`config.mk`:
```
export PLATFORM = asap7
export DESIGN_NAME = period_meter
export DESIGN_NICKNAME = d
export VERILOG_FILES = /design/src/rtl/period_meter.sv
export SDC_FILE = /design/constraint.sdc
export NUM_CORES = 1
export LEC_CHECK = 0
export ABC_AREA = 0
export BUFFER_PORTS_ARGS = -buffer_cell BUFx2_ASAP7_75t_R
export CAP_MARGIN = 30
export CORE_MARGIN = 1.5
export CORE_UTILIZATION = 45
export CORNER = BC
export DETAILED_ROUTE_END_ITERATION = 7
export HOLD_SLACK_MARGIN = 8.0
export PLACE_DENSITY_LB_ADDON = 0.08
export REMOVE_ABC_BUFFERS = 1
export SLEW_MARGIN = 25
export SYNTH_ARGS = -nofsm -noshare
export SYNTH_HDL_FRONTEND = slang
export SYNTH_SLANG_ARGS = --single-unit
```
`constraint.sdc`:
```
# times in ps, capacitances in fF
create_clock -name clock -period 480 [get_ports clock]
set_input_delay 72 -clock clock [delete_from_list [all_inputs] [get_ports clock]]
set_output_delay 72 -clock clock [all_outputs]
set_load 5 [all_outputs]
```
`src/rtl/period_meter.sv`:
```
// Period meter: measures clock cycles between rising edges of an asynchronous pulse input,
// latching the period, a 2-bit speed code and a wrapping count of completed measurements.
module period_meter #(
   parameter int unsigned MAX_PERIOD = 32'd200000001,
   parameter int unsigned TH_01      = 32'd25000000,
   parameter int unsigned TH_10      = 32'd75000000,
   parameter int unsigned TH_11      = 32'd150000000
) (
   input  logic        clock,
   input  logic        reset_n,
   input  logic        enable,
   input  logic        sig_in,
   output logic [31:0] period,
   output logic [1:0]  code,
   output logic        valid,
   output logic        timeout,
   output logic [3:0]  events
);

   typedef enum logic [0:0] {StIdle, StMeasure} state_e;

   state_e      state_q, state_d;
   logic        s1_q, s2_q, s3_q;
   logic        rise;
   logic [31:0] count_q, count_d;
   logic [31:0] period_q, period_d;
   logic [1:0]  code_q, code_d;
   logic        valid_q, valid_d;
   logic        timeout_q, timeout_d;
   logic [3:0]  events_q, events_d;

   function automatic logic [1:0] speed_code(input logic [31:0] p);
      if (p < TH_01)      return 2'b00;
      else if (p < TH_10) return 2'b01;
      else if (p < TH_11) return 2'b10;
      else                return 2'b11;
   endfunction

   // Two-flop synchroniser plus one delay stage for edge detection; runs regardless of enable.
   always_ff @(posedge clock or negedge reset_n) begin
      if (!reset_n) begin
         s1_q <= 1'b0;
         s2_q <= 1'b0;
         s3_q <= 1'b0;
      end else begin
         s1_q <= sig_in;
         s2_q <= s1_q;
         s3_q <= s2_q;
      end
   end

   assign rise = s2_q & ~s3_q;

   always_comb begin
      state_d   = state_q;
      count_d   = count_q;
      period_d  = period_q;
      code_d    = code_q;
      valid_d   = 1'b0;
      timeout_d = 1'b0;
      events_d  = events_q;
      unique case (state_q)
         StIdle: begin
            if (rise && enable) begin
               count_d = 32'd1;
               state_d = StMeasure;
            end
         end
         StMeasure: begin
            if (!enable) begin
               count_d = 32'd0;
               state_d = StIdle;
            end else if (rise) begin
               // A rise on the timeout cycle still completes the measurement.
               period_d = count_q;
               code_d   = speed_code(count_q);
               valid_d  = 1'b1;
               events_d = events_q + 4'd1;
               count_d  = 32'd1;
            end else if (count_q == MAX_PERIOD) begin
               timeout_d = 1'b1;
               count_d   = 32'd0;
               state_d   = StIdle;
            end else begin
               count_d = count_q + 32'd1;
            end
         end
         default: state_d = StIdle;
      endcase
   end

   always_ff @(posedge clock or negedge reset_n) begin
      if (!reset_n) begin
         state_q   <= StIdle;
         count_q   <= 32'd0;
         period_q  <= 32'd0;
         code_q    <= 2'b00;
         valid_q   <= 1'b0;
         timeout_q <= 1'b0;
         events_q  <= 4'd0;
      end else begin
         state_q   <= state_d;
         count_q   <= count_d;
         period_q  <= period_d;
         code_q    <= code_d;
         valid_q   <= valid_d;
         timeout_q <= timeout_d;
         events_q  <= events_d;
      end
   end

   assign period  = period_q;
   assign code    = code_q;
   assign valid   = valid_q;
   assign timeout = timeout_q;
   assign events  = events_q;

endmodule

```
==> results of run 1 <==
[how the worst max path moves through the flow]
| stage | depth (start not counted) | slack, ps | endpoint |
|---|---|---|---|
| final | 7 | 210 | period[14] |
| after detailed placement | 6 | 196 | period[12] |
| after global placement | 6 | 197 | period[14] |
| after CTS | 7 | 206 | period[14] |
| after floorplan | 6 | 210 | code[0] |
| after global routing | 7 | 197 | period[10] |
[final cells by class]
type	instances	area, um^2	area share, %
sequential	76	28.81	41.68
multi-input combinational	247	26.27	38.01
timing repair buffer	47	4.068	5.885
tie	76	3.324	4.809
inverter	67	2.960	4.282
tap	84	2.449	3.544
clock buffer	12	1.239	1.793
[Yosys cell counts]
cell type	number	area share [%]
AND2x2	7	1.0
AND3x1	23	3.3
AND4x1	13	2.2
AND5x1	6	1.2
AND5x2	1	0.48
AO21x1	9	1.3
AO221x1	1	0.24
AO22x1	2	0.43
AO31x2	4	1.5
AO32x1	1	0.19
AOI211x1	4	1.2
AOI21x1	5	0.96
AOI221x1	1	0.34
BUFx2	21	2.5
BUFx3	6	0.86
BUFx4f	1	0.19
BUFx6f	3	0.72
DFFASRHQNx1	76	47
INVx1	65	4.7
INVx2	2	0.19
NAND2x1	42	6.1
NAND3x1	1	0.26
NOR2x1	7	1.0
NOR3x1	5	1.3
OA211x2	8	1.5
OA21x2	36	6.1
OA31x2	3	1.1
OAI21x1	9	1.7
OR2x2	9	1.3
OR3x1	22	3.2
OR3x2	1	0.17
OR3x4	2	0.43
OR4x1	12	2.0
OR4x2	3	0.58
OR5x1	5	0.96
TIEHIx1	1	0.072
XNOR2x2	4	1.1
XOR2x2	1	0.26
[flip-flops by register name, indices dropped and copies added (netlist names)]
name / count
s3_q: 1
code: 2
count_q: 32
valid: 1
s2_q: 1
events: 4
state_q: 1
timeout: 1
s1_q: 1
period: 32
[cell families (layout without fill, tap and decap cells)]
group | after synthesis | in the layout | share of synthesized area (%)
compound gates | 83 | 83 | 16.55
xor+xnor | 5 | 5 | 1.321
buf+inv | 98 | 126 | 9.176
flops | 76 | 76 | 47.47
other cells | 1 | 76 | 0.07206
simple gates | 159 | 159 | 25.41
[power groups by stage]
stage	combinational, uW	sequential, uW	clock (uW)
2_1_floorplan	146	252	0
3_3_place_gp	199	255	0
3_5_place_dp	202	254	0
4_1_cts	203	250	136
5_1_grt	210	251	142
6_report	200	249	133
[critical path, stage by stage (launching register included)]
cell,delay (ps)
DFFASRHQNx1,46
INVx1,16
NAND2x1,27
OR3x1,31
INVx2,46
BUFx6f,38
NAND2x1,15
OA21x2,18
[metrics by stage]
step | setup slack, ps | cells | cell area [um^2] | util (%)
2_1_floorplan | 209.5 | 466 | 61.37 | -
3_3_place_gp | 197.5 | 594 | 67.10 | 51.20
3_5_place_dp | 196.0 | 597 | 67.88 | 51.80
4_1_cts | 205.6 | 609 | 69.12 | 52.75
5_1_grt | 196.9 | 609 | 69.12 | 52.75
6_report | 209.5 | 609 | 69.12 | 52.75
[per-layer routing]
metal | global-route usage (%) | routed length, um
M7 | 0 | 0
M6 | 0 | 0
M5 | 2.394 | 32
M4 | 2.010 | 66
M3 | 13.34 | 566
M2 | 14.76 | 459
==> results.cfg, run 1 <==
[status]
outcome = complete, no violations

[cts]
cts_buffers = 9
clockBufferDepth = 2
cts.sinks = 76
postCtsSetupRepairBufs = 0
postCtsHoldBufs = 0
clock_latency_ps = 46
cts_root_buffer = BUFx4
clk_pin_slew_ps = 16
cts_tree = done
cts_max_level = 3
ctsResizeCount = 0

[worst_setup_path]
r2r_slack_ps = 210
r2r-start = s2_q
crit_arrival_ps = 303
worstReg2RegEnd = period[14]
startpoint = s2_q
path_class = register to register
start_kind = register
reg2regPathDepth = 7
required_ps = 513
end_kind = register
cp_max_fo = 41

[grt]
grt_usage_pct = 6.657
grt.overflow.total = 0
grt_max_degree = 42
grt_pass1_vias = 3864
grt_pass1_wl_mm = 1.838

[logic_synthesis]
syn_avg_cell_area_um2 = 0.1438
synth_warnings = 1
synth_cell_types = 38
ys_ff_latch = 76
synthCells = 422
synth_area_um2 = 60.70
ys_seq_area_share_pct = 47.47

[routing]
drc = 0
drt_first_pass_iters = 4
wl_per_cell_um = 1.849
wl_mm = 1.126
vias = 4074
first_iter_violations = 102
avgViaCountPerCell = 6.690
ant_nets = 0

[final_layout]
syn_to_final_growth_pct = 13.88
fin_nets = 528
diodes = 0
final_cell_mix = DFFASRHQNx1, TIEHIx1, INVx1
drive_gt1_share_pct = 26.67
n_fill_cell = 735

[sta]
fmaxAchievable_ghz = 3.697
setup_viol = 0
rsz0062_at_grt = no
final_hold_viol_count = 0
hold_slack_ps = 22.89
worst_clock_skew_ps = 2.658
period_minus_slack_ps = 270.5
post-route-period-util_pct = 56.35
finalMaxSlewViolations = 0
worst_pin_slew_ps = 149.5
slew_headroom_pct = 53.29
tns_ps = 0

[pwr]
ir_drop_v = 0.002780
p_total_uw = 582.3
p_seq_share_pct = 42.8
p_int_uw = 371.7
comb_power_share_pct = 34.4
p_per_area_nw_per_um2 = 8424
p_switching_uw = 210.6
power.share.clock_pct = 22.8
p_leak_uw = 0.03179
switching_share_pct = 36.16

[floorplan]
fp.coreArea_um2 = 131.0
io_pins = 44
fp.dieArea_um2 = 213.5
row_count = 42
initial_core_util_pct = 46.32
die_h_um = 14.61
die_w_um = 14.61

[hold_path]
hp-class = primary input to register
hold_path_end = s1_q
hold_path.startpoint = sig_in
min_path_cells = 1

[placed_design]
place_congestion = 0.5425
hpwl_um = 811.7
portBuffers = 43

[job]
drv_cap = 0
(Power assumes the default switching activity.)
==> run 2, diff against run 1 <==
- clock period: 480 -> 220 ps (I/O delays scaled with it)
==> run 2 against run 1 <==
Against the previous run:
- sequential power is 120% higher
- count of clock-buffer cells in the layout is 3 higher
- final cell count is 7.9% higher
- critical endpoint is now count_q[11]
- first-iteration DRC count is 39% higher
- via count is 6.6% higher
- combinational power is 130% higher
- fmax is 28% higher
- final area is 6.2% higher
- non-clock buffer count is 45 higher
- setup slack worse by 200 ps
- die area stayed put
- global-route usage is 0.75 points higher
==> results.cfg, run 2 (same netlist as run 1, synthesis figures left out) <==
[routing]
first_iter_violations = 142
wl_mm = 1.240
avgViaCountPerCell = 6.610
wl_m4_um = 95
ant_nets = 0
drc = 0
wl_m3_um = 608
wl_per_cell_um = 1.887
drt_first_pass_iters = 4
vias = 4343
wirelength_m2_um = 492

[final_layout]
diodes = 0
fin_nets = 573
syn_to_final_growth_pct = 20.92
final_area_um2 = 73.40
n_fill_cell = 735
drive_gt1_share_pct = 32.81
final_cell_mix = DFFASRHQNx1, TIEHIx1, INVx1

[worst_setup_path]
crit_arrival_ps = 244
worstReg2RegEnd = count_q[11]
path_class = register to register
cp_slowest_cell = OR5x1
required_ps = 253
r2r-start = count_q[0]
start_kind = register
end_kind = register
cp_max_fo = 10
r2r_slack_ps = 9
cpPeakStageDelay_ps = 56
worst-path-buf-inv = 0
critPathTopFamily = simple AND/OR/NAND/NOR gates
crit_chain = OR5x1, OR4x1, OR3x1, AOI211x1
reg2regPathDepth = 4

[floorplan]
die_w_um = 14.61
initial_core_util_pct = 46.32
row_count = 42
io_pins = 44
fp.dieArea_um2 = 213.5
fp.coreArea_um2 = 131.0
die_h_um = 14.61

[sta]
post-route-period-util_pct = 95.81
worst_pin_slew_ps = 106.8
setup_viol = 0
worst_clock_skew_ps = 3.492
fmaxAchievable_ghz = 4.744
tns_ps = 0
period_minus_slack_ps = 210.8
finalMaxSlewViolations = 0
final_hold_viol_count = 0
rsz0062_at_grt = no
slew_headroom_pct = 66.63

[pwr]
p_per_area_nw_per_um2 = 18750
p_total_uw = 1376
ir_drop_v = 0.005521
p_leak_uw = 0.03806

[cts]
cts_tree = done
clock_latency_ps = 48
ctsResizeCount = 0
clockBufferDepth = 2
cts_buffers = 9
cts.sinks = 76
cts_root_buffer = BUFx4
cts_max_level = 3
clk_pin_slew_ps = 18

[placed_design]
hpwl_um = 939.3
portBuffers = 43
place_congestion = 0.5384
postPlaceCellArea_um2 = 71.15

[status]
outcome = complete, no violations

[hold_path]
hp-class = primary input to async pin

[grt]
grt_max_degree = 30
grt_usage_pct = 7.407
grt.overflow.total = 0
grt_pass1_wl_mm = 1.997
grt_pass1_vias = 3972

[job]
drv_cap = 0
-- run 2: changes by cell type in the layout (fill, tap and decap cells not counted), sizes merged --
cell	before	now
BUF	59	107
-- run 2: worst reg2reg max path, stage by stage (launching register included) --
cell         delay, ps
DFFASRHQNx1         52
OR5x1               56
OR4x1               49
OR3x1               29
AOI211x1            11
-- run 2: stage by stage --
stage	hold WS (ps)	instances	utilization (%)	setup WS, ps
5_1_grt	12.24	657	56.01	2.121
3_3_place_gp	34.28	637	54.29	15.25
3_5_place_dp	34.18	637	54.29	14.00
2_1_floorplan	16.10	466	-	-48.19
4_1_cts	11.82	657	56.01	10.95
6_report	12.18	657	56.01	9.221
-- run 2: worst max path at each step --
stage                     cells past startpoint           to   startpoint  slack, ps
final                                         4  count_q[11]   count_q[0]          9
after global routing                          4  count_q[11]   count_q[0]          2
after CTS                                     4  count_q[11]   count_q[0]         11
after detailed placement                      4  count_q[11]   count_q[0]         14
after global placement                        5  count_q[27]  count_q[16]         15
after floorplan                               7      code[0]         s2_q        -48
-- run 2: metal layers --
layer,part of all wire [%],up-vias,global-route usage [%]
M5,3.5,0,2.896
M3,49,235,14.52
M1,-,1643,-
M4,7.7,44,2.010
M7,0,-,0
M2,40,2421,16.82
M6,0,0,0
-- run 2: cell type report --
type / instances / area, um^2 / share of cell area (%)
Timing Repair Buffer: 92 / 7.698 / 10.49
Clock buffer: 15 / 1.881 / 2.563
Tie cell: 76 / 3.324 / 4.529
Inverter: 67 / 2.960 / 4.033
Sequential cell: 76 / 28.81 / 39.25
Tap cell: 84 / 2.449 / 3.337
Multi-Input combinational cell: 247 / 26.27 / 35.80
-- run 2: repair_timing --
item,CTS,global route
hold buffers,5,0
endpoints found under the hold margin,29,0
setup buffers,0,0
-- run 2: where the power goes --
part | switching, uW | internal, uW
Sequential | 33.4 | 506
Combinational | 270 | 182
Clock | 174 | 210
Total | 478 | 898
==> run 3, diff against run 2 <==
- ABC_AREA: 0 -> 1
==> run 3 against run 2 <==
Against the previous run:
- setup slack gained 1.4 ps
- sequential share of layout area fell by 6.1 points
- synthesized area increased by 21%
- clock power fell by 8.6%
- non-clock buffer count up 16
- largest cell class is now multi-input gates
==> results.cfg, run 3 <==
[routing]
ant_nets = 0
avgViaCountPerCell = 6.117
wl_m4_um = 93
wl_per_cell_um = 1.934
wl_mm = 1.565
first_iter_violations = 58
drc = 0
drt_first_pass_iters = 3
vias = 4949
wirelength_m2_um = 628
wl_m3_um = 805

[final_layout]
n_fill_cell = 836
diodes = 0
multi_input_area_um2 = 37.59
final_cell_mix = NOR2x1, INVx1, DFFASRHQNx1, TIEHIx1, NAND2x1
final_area_um2 = 86.82
layout_commonest_cell = NOR2x1
fin_nets = 718
fin_cells = 809
regArea_um2 = 28.81
drive_gt1_share_pct = 28.59
syn_to_final_growth_pct = 18.51

[job]
drv_cap = 0

[sta]
period_minus_slack_ps = 209.3
post-route-period-util_pct = 95.16
setup_viol = 0
finalMaxSlewViolations = 0
worst_pin_slew_ps = 72.44
fmaxAchievable_ghz = 4.777
final_hold_viol_count = 0
fin_ws_ps = 10.66
worst_clock_skew_ps = 2.886
slew_headroom_pct = 77.36
rsz0062_at_grt = no
hold_slack_ps = 11.49

[floorplan]
die_w_um = 15.76
row_count = 46
io_pins = 44
fp.dieArea_um2 = 248.3
fp.coreArea_um2 = 158.3
die_h_um = 15.76
initial_core_util_pct = 46.29

[placed_design]
pre_cts_ws_ps = 12.51
hpwl_mm = 1.220
place_congestion = 0.5392
postPlaceCellArea_um2 = 84.35
place_inst = 784
portBuffers = 43

[logic_synthesis]
async_reset_ff_share_pct = 100.0
ys_ff_latch = 76
yosys-top-cells-count = NOR2x1, INVx1, DFFASRHQNx1, NAND2x1, AND3x1
synthCells = 549
yosysMostFrequentCell = NOR2x1
ys_seq_area_share_pct = 39.32
synth_cell_types = 30
synthTopCellsByArea = DFFASRHQNx1, NOR2x1, NAND2x1, INVx1, XOR2x2
synth_area_um2 = 73.26
syn_avg_cell_area_um2 = 0.1334
synth_top_area_share_pct = 39.32
synth-main-ff-cell = DFFASRHQNx1
synth_warnings = 1
yosysTopAreaCell = DFFASRHQNx1

[worst_setup_path]
crit_path_frequent_cell = NAND2x1
cp_max_fo = 9
crit_arrival_ps = 243
start_kind = register
cp_slowest_cell = DFFASRHQNx1
path_class = register to register
end_kind = register
required_ps = 254
cpPeakStageDelay_ps = 67
crit_chain = NAND2x1, NOR2x1, NAND2x1, NOR2x1, AOI21x1, NAND2x1, BUFx6f, OAI22x1

[grt]
grt_usage_pct = 8.006
grt_pass1_vias = 4711
grt.overflow.total = 0
grt_pass1_wl_mm = 2.481
grt_max_degree = 31

[pwr]
p_switching_uw = 370.5
power.share.clock_pct = 34.7
p_leak_uw = 0.04731
comb_power_share_pct = 27.3
p_per_area_nw_per_um2 = 11660
ir_drop_v = 0.003592
p_int_uw = 641.6
switching_share_pct = 36.61
p_seq_share_pct = 38.0

[cts]
clk_pin_slew_ps = 17
cts.sinks = 76
cts_max_level = 3
cts_buffers = 9
cts_tree = done
clockBufferDepth = 2
cts_root_buffer = BUFx4
clock_latency_ps = 48

[hold_path]
hp-class = primary input to register

[status]
outcome = complete, no violations
-- run 3: cell types whose count changed in the layout (fill, tap and decap cells not counted), sizes merged, moves of 14 or more --
cell | previous run | this run
NOR2 | 7 | 98
AND2 | 7 | 21
NAND2 | 42 | 81
OR3 | 25 | 2
AO21 | 9 | 31
OA21 | 36 | 6
BUF | 107 | 121
INV | 67 | 86
XOR2 | 1 | 20
-- run 3: area by class of cell --
| class | instances | area share (%) |
|---|---|---|
| Tie cell | 76 | 3.829 |
| Sequential cell | 76 | 33.18 |
| Tap cell | 92 | 3.090 |
| Multi-Input combinational cell | 358 | 43.29 |
| Timing Repair Buffer | 108 | 10.33 |
| Inverter | 85 | 4.433 |
| Clock inverter | 1 | 0.08396 |
| Clock buffer | 13 | 1.763 |
-- run 3: critical path, delay by kind of cell, from the launching register on --
kind                   cells  cell delay (ps)
AOI/OAI and AO/OA          2               26
buffers and inverters      1               20
DFF                        1               67
and+or+nand+nor            5               74
-- run 3: cell families (layout without fill, tap and decap cells) --
| logic type | after synthesis | after routing | synth area share, % |
|---|---|---|---|
| simple gates | 263 | 263 | 35.88 |
| xor+xnor | 23 | 23 | 5.035 |
| buf+inv | 114 | 207 | 9.313 |
| other cells | 1 | 76 | 0.05970 |
| compound gates | 72 | 72 | 10.39 |
| flops | 76 | 76 | 39.32 |
-- run 3: final timing paths --
kind	startpoint	end	slack [ps]	cells past startpoint
hold / removal	enable	count_q[0]	11	3
setup / recovery	count_q[4]	count_q[18]	11	8
min in group asynchronous	reset_n	count_q[27]	18	4
hold reg to reg	s1_q	s2_q	32	1
max in group asynchronous	reset_n	count_q[7]	170	4
setup reg to reg	count_q[4]	count_q[18]	11	8
-- run 3: metrics by stage --
step	power (uW)	util, %	TNS (ps)
6_report	1012	54.85	0
3_3_place_gp	667.4	53.29	0
3_5_place_dp	669.3	53.29	0
4_1_cts	1019	54.58	0
5_1_grt	1046	54.85	0
2_1_floorplan	589.2	-	-2291
-- run 3: repair_timing --
item / CTS / global route
hold endpoints to repair: 19 / 0
hold buffers: 6 / 0
gates resized for setup: 0 / 0
setup buffers: 0 / 5
setup endpoints to repair: 0 / 1
-- run 3: power groups by stage --
stage | registers, uW | clock network, uW | logic [uW]
6_report | 385 | 351 | 276
5_1_grt | 386 | 371 | 288
4_1_cts | 385 | 356 | 278
3_5_place_dp | 395 | 0 | 275
3_3_place_gp | 394 | 0 | 273
2_1_floorplan | 400 | 0 | 189
-- run 3: layer usage --
metal  part of all wire (%)  global-route usage [%]
M2                       40                   18.20
M3                       51                   16.83
M4                      5.9                   1.749
M5                      2.4                   1.959
M6                        0                       0
M7                        0                       0
